## src/rtl/spi_bus_arb.sv

```systemverilog
// Round-robin arbiter that lets N bus masters share one spi core register port.
// A master keeps the port for a whole transaction; an optional watchdog revokes hogging owners.
module spi_bus_arb #(
  parameter int N       = 2,
  parameter int AW      = 5,
  parameter int TIMEOUT = 0
) (
  input  logic            clk,
  input  logic            rstn,
  input  logic [N-1:0]    m_req,
  input  logic [N*AW-1:0] m_addr,
  input  logic [N-1:0]    m_we,
  input  logic [N-1:0]    m_re,
  input  logic [N*32-1:0] m_wd,
  output logic [N*32-1:0] m_rd,
  output logic [N-1:0]    m_gnt,
  output logic [N-1:0]    m_to,
  output logic [AW-1:0]   s_addr,
  output logic            s_we,
  output logic            s_re,
  output logic [31:0]     s_wd,
  input  logic [31:0]     s_rd
);

  localparam int IW = (N > 1) ? $clog2(N) : 1;
  localparam logic [15:0] CNT_LIM = (TIMEOUT > 0) ? 16'(TIMEOUT - 1) : 16'hFFFF;

  typedef enum logic {IDLE, OWNED} state_t;

  state_t        state;
  logic [IW-1:0] owner;
  logic [IW-1:0] rr_ptr;
  logic [N-1:0]  blocked;
  logic [15:0]   wd_cnt;

  logic [N-1:0]  eligible;
  logic [N-1:0]  others;
  logic [IW-1:0] idle_pick;
  logic [IW-1:0] next_pick;
  logic          revoke;

  function automatic logic [IW-1:0] succ(input logic [IW-1:0] idx);
    logic [IW-1:0] res;
    if (int'(idx) == N - 1) res = '0;
    else res = idx + 1'b1;
    return res;
  endfunction

  // First set bit of el scanning upward from start with wrap-around.
  function automatic logic [IW-1:0] pick(input logic [N-1:0] el, input logic [IW-1:0] start);
    logic [IW-1:0] idx;
    logic [IW-1:0] res;
    logic          found;
    idx   = start;
    res   = start;
    found = 1'b0;
    for (int j = 0; j < N; j++) begin
      if (!found && el[idx]) begin
        res   = idx;
        found = 1'b1;
      end
      idx = succ(idx);
    end
    return res;
  endfunction

  function automatic logic [N-1:0] onehot(input logic [IW-1:0] idx);
    logic [N-1:0] v;
    v      = '0;
    v[idx] = 1'b1;
    return v;
  endfunction

  always_comb begin
    eligible        = m_req & ~blocked;
    others          = eligible;
    others[owner]   = 1'b0;
    idle_pick       = pick(eligible, rr_ptr);
    next_pick       = pick(eligible, succ(owner));
    revoke          = (TIMEOUT > 0) && (state == OWNED) && m_req[owner] &&
                      (wd_cnt == CNT_LIM) && (|others);
  end

  always_ff @(posedge clk) begin
    if (!rstn) begin
      state   <= IDLE;
      m_gnt   <= '0;
      m_to    <= '0;
      owner   <= '0;
      rr_ptr  <= '0;
      blocked <= '0;
      wd_cnt  <= '0;
    end else begin
      m_to    <= '0;
      blocked <= blocked & m_req;
      case (state)
        IDLE: begin
          if (|eligible) begin
            state  <= OWNED;
            owner  <= idle_pick;
            m_gnt  <= onehot(idle_pick);
            wd_cnt <= '0;
          end
        end
        OWNED: begin
          if (!m_req[owner]) begin
            // Release hands over in the same edge so the port never sits idle between owners.
            rr_ptr <= succ(owner);
            wd_cnt <= '0;
            if (|eligible) begin
              owner <= next_pick;
              m_gnt <= onehot(next_pick);
            end else begin
              state <= IDLE;
              m_gnt <= '0;
            end
          end else if (revoke) begin
            rr_ptr  <= succ(owner);
            owner   <= next_pick;
            m_gnt   <= onehot(next_pick);
            m_to    <= onehot(owner);
            blocked <= (blocked & m_req) | onehot(owner);
            wd_cnt  <= '0;
          end else if ((|others) && (wd_cnt != CNT_LIM)) begin
            wd_cnt <= wd_cnt + 16'd1;
          end
        end
        default: begin
          state <= IDLE;
          m_gnt <= '0;
        end
      endcase
    end
  end

  always_comb begin
    s_addr = '0;
    s_wd   = '0;
    s_we   = 1'b0;
    s_re   = 1'b0;
    m_rd   = '0;
    if (m_gnt[owner]) begin
      s_addr                      = m_addr[int'(owner)*AW +: AW];
      s_wd                        = m_wd[int'(owner)*32 +: 32];
      s_we                        = m_we[owner];
      s_re                        = m_re[owner];
      m_rd[int'(owner)*32 +: 32]  = s_rd;
    end
  end

  // Structural invariants of the grant logic.
  a_gnt_onehot: assert property (@(posedge clk) $onehot0(m_gnt));
  a_to_onehot:  assert property (@(posedge clk) $onehot0(m_to));
  a_state_gnt:  assert property (@(posedge clk) (state == IDLE) == (m_gnt == '0));

endmodule

```

## config.mk

```make
export PLATFORM = ihp-sg13g2
export DESIGN_NAME = spi_bus_arb
export DESIGN_NICKNAME = d
export VERILOG_FILES = /design/src/rtl/spi_bus_arb.sv
export SDC_FILE = /design/constraint.sdc
export NUM_CORES = 1
export LEC_CHECK = 0
export BUFFER_PORTS_ARGS = -buffer_cell sg13g2_buf_2
export CAP_MARGIN = 25
export CORE_ASPECT_RATIO = 0.6
export CORE_MARGIN = 20
export CORE_UTILIZATION = 37
export CTS_BUF_LIST = sg13g2_buf_8
export DETAILED_ROUTE_END_ITERATION = 7
export PLACE_DENSITY_LB_ADDON = 0.2
export SLEW_MARGIN = 15
export SYNTH_ARGS = -nofsm -noshare
export SYNTH_HDL_FRONTEND = slang
export SYNTH_SLANG_ARGS = --single-unit
```

## constraint.sdc

```tcl
create_clock -name clk -period 1.45 [get_ports clk]
set_clock_uncertainty 0.1 [all_clocks]
set_input_delay 0.145 -clock clk [delete_from_list [all_inputs] [get_ports clk]]
set_output_delay 0.145 -clock clk [all_outputs]
set_load 0.02 [all_outputs]
```

* Yosys cells after proc, flatten, opt, wreduce, memory -nomap -nowiden
Cells that the tools add are included.
** Operators by class
- $add $sub $neg :: 4
- $mul :: 1
- Div/mod/pow operators :: 0
- Order comparisons :: 9
- Equality and inequality tests :: 3
- Shifts and indexed selects :: 4
- Multiplexer cells :: 44
- Bitwise logic cells :: 6
- Reduce and logical (&&, ||, !) cells :: 10
** Operators with widths (number)
- 64-bit AND :: 1
- 64-bit 2-to-1 mux :: 1
- 32-bit by 33-bit variable shift with 64-bit output (first input constant) :: 1
- 32-bit by 33-bit indexed part select with 64-bit output :: 1
- 64-bit by 7-bit indexed part select with 32-bit output :: 1
- 1-bit 2-to-1 mux :: 33
- 6-bit negator with 33-bit output :: 1
- 32-bit 2-to-1 mux :: 1
- 1-bit by 2-bit less-than comparator with 1-bit output (second input constant) :: 7
- 10-bit by 5-bit indexed part select with 5-bit output :: 1
- 2-bit 2-to-1 mux :: 3
- 5-bit 2-to-1 mux :: 1
- 2-bit AND :: 2
- 1-bit logical AND :: 4
- 1-bit by 3-bit multiplier with 4-bit output (second input constant) :: 1
- 2-bit != test (second input constant) :: 2
- 1-bit case mux with 2 select lines :: 2
- 2-bit case mux with 2 select lines :: 1
- 2-bit AND reduction :: 2
- 1-bit adder (second input constant) :: 3
- 3-bit AND reduction :: 1
- 1-bit demux with 1-bit select :: 2
- 1-bit >= comparator (second input constant) :: 2
- 1-bit logical NOT :: 2
- other kinds (4) :: 5
** Word-level totals
- Register bits after elaboration :: 7
- Latch bits :: 0
- RAM bits :: 0
- ROM bits :: 0
- Input bits :: 114
- Output and inout port bits :: 107
- Word-level logic and storage cells :: 86
- Memories kept :: 0

* Logic depth before layout (Yosys ltp)
Gate-level depths: netlist (run 1).
- Depth after elaboration :: 15
- Mapped depth :: 7
- Gate-level depth less buffers :: 4

* Least setup slack after synthesis (run 1)
Ideal clock, no wire load.
- Path type :: register to output
- Start :: register m_gnt[0]
- End :: output s_addr[0]
- Data arrival time :: 0.828 ns
- Required time :: 1.205 ns
- Slack :: 0.377 ns
- Stages on the path, launching flop included :: 7
- Buffers on the path :: 3
- Cell sequence :: dfrbpq_1 -> nor2b_1 -> buf_1 -> nor2_2 -> buf_4 -> buf_8 -> nor2_1
** Between the ends
- Cells in the longest elaborated chain, start to end :: 3
** RTL lines
- start, declared :: RTL line 16 : output logic [N-1:0] m_gnt,
- start signal, assigned :: RTL line 101 : m_gnt <= onehot(idle_pick);
- start signal, assigned :: RTL line 112 : m_gnt <= onehot(next_pick);
- start signal, assigned :: RTL line 120 : m_gnt <= onehot(next_pick);
- 1-bit 2-to-1 mux (implied by the code) (2 in series) :: RTL line 142 : if (m_gnt[owner]) begin
- 5-bit 2-to-1 mux :: RTL line 142
- end, declared :: RTL line 18 : output logic [AW-1:0] s_addr,
No other way between the ends. The select of a mux whose other input is x is not followed.

* Worst setup path after layout (run 1)
- Start :: register owner
- End :: output s_addr[4]
** Between the ends
- Cells in the longest elaborated chain, start to end :: 3
- Elaborated cells on any way between the ends :: 5
- Those cells by class :: 1 x mul; 1 x shift; 3 x mux
** RTL lines
- start, declared :: RTL line 31 : logic [IW-1:0] owner;
- start signal, assigned :: RTL line 100 : owner <= idle_pick;
- start signal, assigned :: RTL line 111 : owner <= next_pick;
- start signal, assigned :: RTL line 119 : owner <= next_pick;
- 1-bit by 3-bit multiplier with 4-bit output / 1-bit 2-to-1 mux (equally long branches) :: RTL line 143, 142
- 10-bit by 5-bit indexed part select with 5-bit output / 1-bit 2-to-1 mux (equally long branches) :: RTL line 143, 142
- 5-bit 2-to-1 mux (*) :: RTL line 142
Every way passes the cells marked *; elsewhere a longest branch is shown, timed or not. The select of a mux whose other input is x is not followed.

==> impl_metrics.ini, run 1 <==
[status]
status = finished, final reports clean

[floorplan]
start_util_pct = 39.3
core_um2 = 6420
die_w_um = 147
dieArea_um2 = 15200
dieHeight_um = 104
rows = 16
taps = 0
io-pin-count = 221

[setup_path]
endpoint_kind = output pin
worst_setup_path_start_kind = flip-flop
crit_fanout = 8
cp_num_buf_inv = 3
crit_arrival_ns = 1.10
cp_slowest_cell = dfrbpq_1
cpMostUsedCell = buf_2
crit_chain = and2_2 -> nor2_2 -> buf_2 -> buf_1 -> nor2_1 -> buf_2
critPathTopFamily = buffers and inverters
crit_path_max_incr_delay_ns = 0.21
crit_required_ns = 1.21
worstSetupPathType = reg -> out

[clock_tree]
hold_buffers = 0
clkTransAtPathRegs_ns = 0.02
insertion_delay_ns = 0.12
cts.path.max_buffers = 2
cts_setup_buffers = 0
h-tree-depth = 1
cts_tree = done
cts_buffers = 3
cts_sinks = 7
cts-root-buf = buf_8

[synthesis]
yosysMostFrequentCell = and2_1
synthTopCellsByArea = and2_1, a21oi_1, dfrbpq_1, nor2_1, buf_1
yosysSeqAreaShare_pct = 13.6
ys.flop_type = dfrbpq_1
ys_top_cells_by_count = and2_1, a21oi_1, nor2_1, buf_1, dfrbpq_1
synth.avg_cell_area_um2 = 9.94
synth_cell_types = 24
syn_area_um2 = 2520
netlist_instances = 254
yosysTopAreaCellShare_pct = 37.4
synth-seq-cells = 7
synth_warnings = 1
synth_top_area_cell = and2_1

[finish]
layout-drive-gt1-share_pct = 47.3
area.growth.synth_to_final_pct = 85.2
antennaDiodeCount = 0
finish.net_count = 606

[timing]
hold_viol = 0
fin_crit_ns = 1.34
slew_headroom_pct = 92.5
timing.fmax_ghz = 0.746
setup_slack_ns = 0.109
setup_viol = 0
rsz0062_at_grt = no
drv_fanout = 0
slew_violations = 0
fin_crit_sh_pct = 92.5
tightest_slew_ns = 0.189
fin_setup_tns_ns = 0

[placed_design]
place_congestion = 0.671
dpl_worst_slack_ns = 0.171
dpl.hpwl_um = 11700
portBuffers = 218

[route]
vias = 2392
wl_metal2_um = 6550
wl_metal3_um = 6000
finalWirelength_um = 12800
wire_per_inst_um = 26.1
drtAntennaViolNets = 0
vias_per_cell = 4.87
route.detailed.drc = 0
first_iter_violations = 125
dr.pass1.iters = 4
wl_metal4_um = 223

[grt]
grt_usage_pct = 10.6
grt_first_pass_wirelength_um = 17800
grt_overflow = 0
antenna_found_initial = 0
grt_pass1_vias = 2341
grt_max_degree = 9

[pwr]
p_leak_uw = 0.146
ir_drop_mv = 6.19
p_per_area_nw_per_um2 = 221

[run]
drv_cap = 0

[min_path]
min_path_type = in -> reg
## flip-flops by register name, summed over array words and instances (netlist names)
signal   count
m_gnt        2
owner        1
rr_ptr       1
state        1
blocked      2
## timing repair
action | in CTS | in global routing
hold endpoints to repair | 0 | 0
endpoints found under the setup margin | 0 | 24
gates resized for setup | 0 | 4
## routing by layer
layer,share of wire (%),track usage [%],vias to the layer above
Metal5,0.38,0,-
Metal3,47,18.1,47
Metal2,51,25.1,1067
Metal1,-,-,1274
Metal4,1.7,0,4
## stage by stage
| step | hold WS, ns | instances | total power (µW) | area, µm² | utilization [%] |
|---|---|---|---|---|---|
| 2_1_floorplan | 0.130 | 261 | 561 | 2570 | - |
| 3_3_place_gp | 0.197 | 487 | 805 | 4590 | 71.5 |
| 3_5_place_dp | 0.198 | 487 | 815 | 4590 | 71.5 |
| 4_1_cts | 0.128 | 491 | 1030 | 4670 | 72.7 |
| 5_1_grt | 0.137 | 491 | 1080 | 4670 | 72.9 |
| 6_report | 0.128 | 491 | 1030 | 4670 | 72.9 |
## worst min-delay path: stages
cell	delay (ns)
buf_2	0.09
nand3_1	0.05
a21oi_1	0.03
## cell families (layout without fill, tap and decap cells)
logic type | after synthesis | after routing | synth area share, %
AND/OR/NAND/NOR | 166 | 166 | 57.0
AO/OA/AOI/OAI | 51 | 51 | 18.8
buffers and inverters | 27 | 257 | 9.35
flip-flops | 7 | 7 | 13.6
other | 2 | 9 | 0.575
multiplexers | 1 | 1 | 0.719
## path summary, 6_finish.rpt
| check | startpoint | depth (start not counted) | slack (ns) | endpoint |
|---|---|---|---|---|
| worst max-delay path | owner$_SDFFE_PN0P_ | 6 | 0.11 | s_addr[4] |
| worst min-delay path | rstn | 3 | 0.13 | m_gnt[1]$_SDFFE_PN0P_ |
| worst max register to register | owner$_SDFFE_PN0P_ | 6 | 0.25 | m_gnt[1]$_SDFFE_PN0P_ |
| worst min register to register | blocked[1]$_SDFF_PN0_ | 1 | 0.20 | blocked[1]$_SDFF_PN0_ |
## cell usage in the layout (no fill, tap or decap)
cell,n
a21oi_1,42
buf_2,226
o21ai_1,5
inv_1,4
tiehi,7
nor2_1,42
nor2b_1,4
buf_8,4
nand3b_1,1
and3_1,2
mux2_1,1
dfrbpq_1,7
nor2_2,1
tielo,2
and2_2,1
and2_1,103
a22oi_1,3
nand2_1,5
nor3_1,1
nand2b_1,4
a221oi_1,1
or4_1,1
buf_1,23
nand3_1,1
## power breakdown
| part | total, µW | internal (µW) | switching (µW) |
|---|---|---|---|
| Clock | 213 | 154 | 59.2 |
| Sequential | 282 | 276 | 6.89 |
| Combinational | 535 | 248 | 287 |
## area by class of cell
cell class | instances | area (µm²)
Clock buffer | 3 | 70.8
Clock inverter | 1 | 5.44
Fill cell | 334 | 1740
Inverter | 3 | 16.3
Multi-Input combinational cell | 218 | 1930
Sequential cell | 7 | 343
Tie cell | 9 | 65.3
Timing Repair Buffer | 250 | 2240
(Power assumes the default switching activity.)
==> run 2: changes to the inputs <==
--- a/config.mk
+++ b/config.mk
@@ -5,11 +5,12 @@
 export SDC_FILE = /design/constraint.sdc
 export NUM_CORES = 1
 export LEC_CHECK = 0
+export ABC_AREA = 1
 export BUFFER_PORTS_ARGS = -buffer_cell sg13g2_buf_2
 export CAP_MARGIN = 25
 export CORE_ASPECT_RATIO = 0.6
 export CORE_MARGIN = 20
-export CORE_UTILIZATION = 37
+export CORE_UTILIZATION = 40
 export CTS_BUF_LIST = sg13g2_buf_8
 export DETAILED_ROUTE_END_ITERATION = 7
 export PLACE_DENSITY_LB_ADDON = 0.2
==> impl_metrics.ini, run 2 <==
[floorplan]
die_w_um = 149
taps = 0
io-pin-count = 221
rows = 16
start_util_pct = 43.4
core_um2 = 6560
dieArea_um2 = 15700
dieHeight_um = 105

[min_path]
min_path_type = in -> reg
hp-start = rstn

[clock_tree]
cts-root-buf = buf_8
cts_tree = done
cts_sinks = 7
h-tree-depth = 1
hold_buffers = 0
cts.path.max_buffers = 2
cts_buffers = 3
clkTransAtPathRegs_ns = 0.02
insertion_delay_ns = 0.12

[route]
wire_per_inst_um = 22.6
wl_metal2_um = 6850
finalWirelength_um = 12900
dr.pass1.iters = 4
wl_metal3_um = 5820
drtAntennaViolNets = 0
vias = 2559
wl_metal4_um = 193
route.detailed.drc = 0
vias_per_cell = 4.51
first_iter_violations = 96

[synthesis]
synth-seq-cells = 7
synth_comb_area_leader = simple AND/OR/NAND/NOR gates
synth_warnings = 1
synth.avg_cell_area_um2 = 8.63
ys.flop_type = dfrbpq_1
synth_cell_types = 17
synthSimpleGateAreaFrac_pct = 51.2
synth_compound_area_share_pct = 13.7
synthMuxAreaShare_pct = 0
netlist_instances = 330
yosysMostFrequentCell = inv_1
synthTopCellsByArea = nor2_1, inv_1, a21oi_1, nor2b_1, nand2b_1
yosysSeqAreaShare_pct = 12.0
ys_top_cells_by_count = inv_1, nor2_1, a21oi_1, nor2b_1, nand2b_1
syn_area_um2 = 2850
synth_xor_area_share_pct = 0
yosysTopAreaCellShare_pct = 17.8
synth_top_area_cell = nor2_1

[timing]
timing.fmax_ghz = 0.758
slew_headroom_pct = 92.9
whs_ns = 0.0905
tightest_slew_ns = 0.178
fin_crit_ns = 1.32
slew_violations = 0
fin_setup_tns_ns = 0
drv_fanout = 0
fin_crit_sh_pct = 91.0
rsz0062_at_grt = no
hold_viol = 0
setup_viol = 0

[setup_path]
cp_slowest_cell = dfrbpq_2
worstSetupPathType = reg -> out
crit_fanout = 8
worst_setup_path_start_kind = flip-flop
crit_arrival_ns = 1.07
endpoint_kind = output pin
crit_path_max_incr_delay_ns = 0.22
crit_start = owner$_SDFFE_PN0P_
rr_endpoint = m_gnt[1]$_SDFFE_PN0P_
crit_end = s_wd[20]
crit_required_ns = 1.21
cp_num_cells = 8
cpMostUsedCell = buf_2
r2r-start = owner$_SDFFE_PN0P_
reg2reg_slack_ns = 0.42
cp_num_buf_inv = 5
reg2reg_depth = 6
crit_chain = buf_2 -> buf_1 -> buf_2 -> nor2b_1 -> a21oi_1 -> nand2b_1 -> inv_1 -> buf_2
critPathTopFamily = buffers and inverters

[finish]
finish.net_count = 683
antennaDiodeCount = 0
nFillCells = 353
mostFrequentLayoutCells = buf_2, inv_1, nor2_1
reg.largest.list = blocked (2), m_gnt (2)
area.growth.synth_to_final_pct = 75.5
layout_commonest_cell = buf_2
final_cells = 568
layout-drive-gt1-share_pct = 42.1

[grt]
grt_usage_pct = 10.3
grt_max_degree = 9
grt_first_pass_wirelength_um = 17900
grt_pass1_vias = 2394
grt_overflow = 0
antenna_found_initial = 0

[pwr]
ir_drop_mv = 3.12
p_leak_uw = 0.133
p_per_area_nw_per_um2 = 238

[run]
drv_cap = 0

[placed_design]
place_congestion = 0.629
portBuffers = 218
dpl.hpwl_um = 11800
dp_cells = 561

[status]
status = finished, final reports clean
==> run 2: cell count changes after synthesis, moves of 4 or more <==
| cell | change |
|---|---|
| nor2b_1 | +36 |
| nand2b_1 | +35 |
| and2_1 | -104 |
| nand2_1 | +15 |
| nor2_1 | +28 |
| buf_1 | -4 |
| inv_1 | +75 |
| o21ai_1 | -5 |
==> run 2: report_power, final <==
| group | switching (µW) | internal, µW |
|---|---|---|
| Combinational | 368 | 315 |
| Sequential | 9.32 | 277 |
| Clock | 63.3 | 154 |
==> run 2: worst min-delay path by stage <==
stage	to	slack [ns]	cells after the start
2_1_floorplan	m_gnt[1]$_SDFFE_PN0P_	0.13	2
5_1_grt	m_gnt[1]$_SDFFE_PN0P_	0.09	3
3_5_place_dp	blocked[1]$_SDFF_PN0_	0.18	2
6_report	owner$_SDFFE_PN0P_	0.09	3
3_3_place_gp	blocked[1]$_SDFF_PN0_	0.18	2
4_1_cts	m_gnt[1]$_SDFFE_PN0P_	0.09	3
==> run 2: cell type report <==
type | instances | area, µm² | area share [%]
Tie cell | 9 | 65.3 | 1.31
Clock inverter | 1 | 5.44 | 0.109
Timing Repair Buffer | 248 | 2220 | 44.5
Clock buffer | 3 | 70.8 | 1.42
Sequential cell | 7 | 345 | 6.90
Inverter | 79 | 432 | 8.65
Multi-Input combinational cell | 221 | 1850 | 37.1
==> run 2: repair_timing <==
| item | CTS | global route |
|---|---|---|
| pin swaps | 0 | 0 |
| setup buffers | 0 | 3 |
| setup endpoints to repair | 14 | 33 |
| gates resized for setup | 6 | 7 |
==> run 2: cell families after synthesis <==
group	count (synthesis)
and+or+nand+nor	178
DFF	7
buffers and inverters	100
AOI/OAI and AO/OA	43
other	2
==> run 2: metrics by stage <==
step	setup WS (ns)	instance area (µm²)	util [%]	power [µW]
6_report	0.130	5000	76.1	1190
4_1_cts	0.0277	4950	75.5	1180
5_1_grt	0.0423	5000	76.1	1260
2_1_floorplan	0.469	2900	-	684
3_3_place_gp	0.135	4860	74.1	941
3_5_place_dp	0.114	4860	74.1	955
==> run 2: layer usage <==
metal / up-vias / share of wire, % / track usage, %
Metal3: 50 / 45 / 16.9
Metal1: 1412 / - / -
Metal2: 1097 / 53 / 25.5
Metal4: 0 / 1.5 / 0
Metal5: - / 0 / 0
==> run 2: tightest hold or removal path: cells and delay by family <==
| kind | cells | cell delay, ns |
|---|---|---|
| buffers and inverters | 1 | 0.07 |
| AND/OR/NAND/NOR | 2 | 0.07 |
==> run 3: changes to the inputs <==
--- a/config.mk
+++ b/config.mk
@@ -6,13 +6,13 @@
 export NUM_CORES = 1
 export LEC_CHECK = 0
 export ABC_AREA = 1
-export BUFFER_PORTS_ARGS = -buffer_cell sg13g2_buf_2
 export CAP_MARGIN = 25
-export CORE_ASPECT_RATIO = 0.6
 export CORE_MARGIN = 20
-export CORE_UTILIZATION = 40
+export CORE_UTILIZATION = 60
 export CTS_BUF_LIST = sg13g2_buf_8
 export DETAILED_ROUTE_END_ITERATION = 7
+export DONT_BUFFER_PORTS = 1
+export GPL_TIMING_DRIVEN = 0
 export PLACE_DENSITY_LB_ADDON = 0.2
 export SLEW_MARGIN = 15
 export SYNTH_ARGS = -nofsm -noshare
==> impl_metrics.ini, run 3 (same netlist as run 2, synthesis figures left out) <==
[status]
status = finished, final reports clean

[placed_design]
place_area_um2 = 3040
place_congestion = 0.714
dpl.hpwl_um = 9410
portBuffers = 0
dp_cells = 356
dpl_worst_slack_ns = -0.0755

[floorplan]
taps = 0
core_um2 = 4410
rows = 17
start_util_pct = 64.5
die_w_um = 109
dieArea_um2 = 11900
dieHeight_um = 109
io-pin-count = 221

[grt]
grt_max_degree = 9
grt_pass1_vias = 1865
grt_overflow = 0
antenna_found_initial = 0
grt_first_pass_wirelength_um = 14600
grt_usage_pct = 11.3

[finish]
reg.largest.list = blocked (2), m_gnt (2)
finalInstanceArea_um2 = 3190
seq_area_um2 = 343
antennaDiodeCount = 0
mostFrequentLayoutCells = nor2_1, inv_1, a21oi_1
layout_commonest_cell = nor2_1
layout-drive-gt1-share_pct = 9.39
multiInputGateArea_um2 = 1860
nFillCells = 280
finish.net_count = 477
utilization_pct = 72.3
final_cells = 362
area.growth.synth_to_final_pct = 12.0

[timing]
fin_setup_tns_ns = 0
setup_slack_ns = 0.0717
rsz0062_at_grt = yes
fin_crit_ns = 1.38
setup_viol = 0
hold_viol = 0
drv_fanout = 0
tightest_slew_ns = 0.247
fin_crit_sh_pct = 95.1
slew_headroom_pct = 90.2
timing.fmax_ghz = 0.726
slew_violations = 0

[route]
wl_metal4_um = 161
vias_per_cell = 5.25
wire_per_inst_um = 28.5
drtAntennaViolNets = 0
route.detailed.drc = 0
dr.pass1.iters = 4
vias = 1902
first_iter_violations = 99
wl_metal2_um = 5620
wl_metal3_um = 4520
finalWirelength_um = 10300

[min_path]
hp-start = rstn
min_path_type = in -> reg

[clock_tree]
insertion_delay_ns = 0.12
cts_tree = done
h-tree-depth = 1
cts.path.max_buffers = 2
cts-root-buf = buf_8
cts_sinks = 7
cts_buffers = 3
clkTransAtPathRegs_ns = 0.02

[setup_path]
crit_required_ns = 1.21
worst_setup_path_start_kind = flip-flop
critPathTopFamily = buffers and inverters
crit_fanout = 8
r2r-start = owner$_SDFFE_PN0P_
crit_path_max_incr_delay_ns = 0.18
crit_arrival_ns = 1.13
endpoint_kind = output pin
crit_chain = buf_8 -> buf_4 -> buf_2 -> buf_4 -> buf_2 -> buf_4 -> a21oi_1 -> nand2b_1 -> inv_2
cpMostUsedCell = buf_4
crit_start = owner$_SDFFE_PN0P_
worstSetupPathType = reg -> out
cp_slowest_cell = dfrbpq_1
cp_num_buf_inv = 7

[pwr]
p_int_uw = 617
pwr-share-comb_pct = 50.7
power_frac_seq_pct = 28.4
p_switching_uw = 396
p_per_area_nw_per_um2 = 317
p_leak_uw = 0.0847
p_sw_share_pct = 39.1
ir_drop_mv = 4.03
p_clk_share_pct = 20.9

[run]
drv_cap = 0
[run 3: final timing paths]
kind | endpoint | slack (ns) | cells past startpoint
setup / recovery | s_wd[22] | 0.07 | 9
setup reg to reg | m_gnt[0]$_SDFFE_PN0P_ | 0.42 | 8
hold / removal | m_gnt[1]$_SDFFE_PN0P_ | 0.009 | 2
hold reg to reg | blocked[0]$_SDFF_PN0_ | 0.19 | 2
[run 3: area by class of cell]
class | count | share of cell area [%]
buffer | 21 | 6.54
clock buffer | 3 | 2.22
clock inverter | 1 | 0.171
inverter | 79 | 14.2
multi-input combinational | 221 | 58.2
sequential | 7 | 10.8
tie | 9 | 2.05
timing repair buffer | 21 | 5.86
[run 3: power groups by stage]
stage	Clock [µW]	Sequential [µW]	Combinational (µW)
2_1_floorplan	0	287	397
3_3_place_gp	0	289	460
3_5_place_dp	0	289	490
4_1_cts	214	288	498
5_1_grt	225	289	561
6_report	211	288	514
[run 3: metal layers]
layer	share of wire, %	global-route usage, %
Metal5	0	0
Metal4	1.6	0
Metal3	44	17.6
Metal2	55	28.9
[run 3: through the flow]
| stage | total power (µW) | hold slack [ns] |
|---|---|---|
| after detailed placement | 780 | 0.136 |
| after global routing | 1070 | 0.0276 |
| after global placement | 749 | 0.134 |
| after CTS | 1000 | 0.00799 |
| final | 1010 | 0.00949 |
| after floorplan | 684 | 0.131 |
[run 3: what timing repair did]
item | 4_1_cts | 5_1_grt
setup buffers | 0 | 2
setup endpoints to repair | 58 | 57
hold buffers | 0 | 0
gates resized for setup | 13 | 12
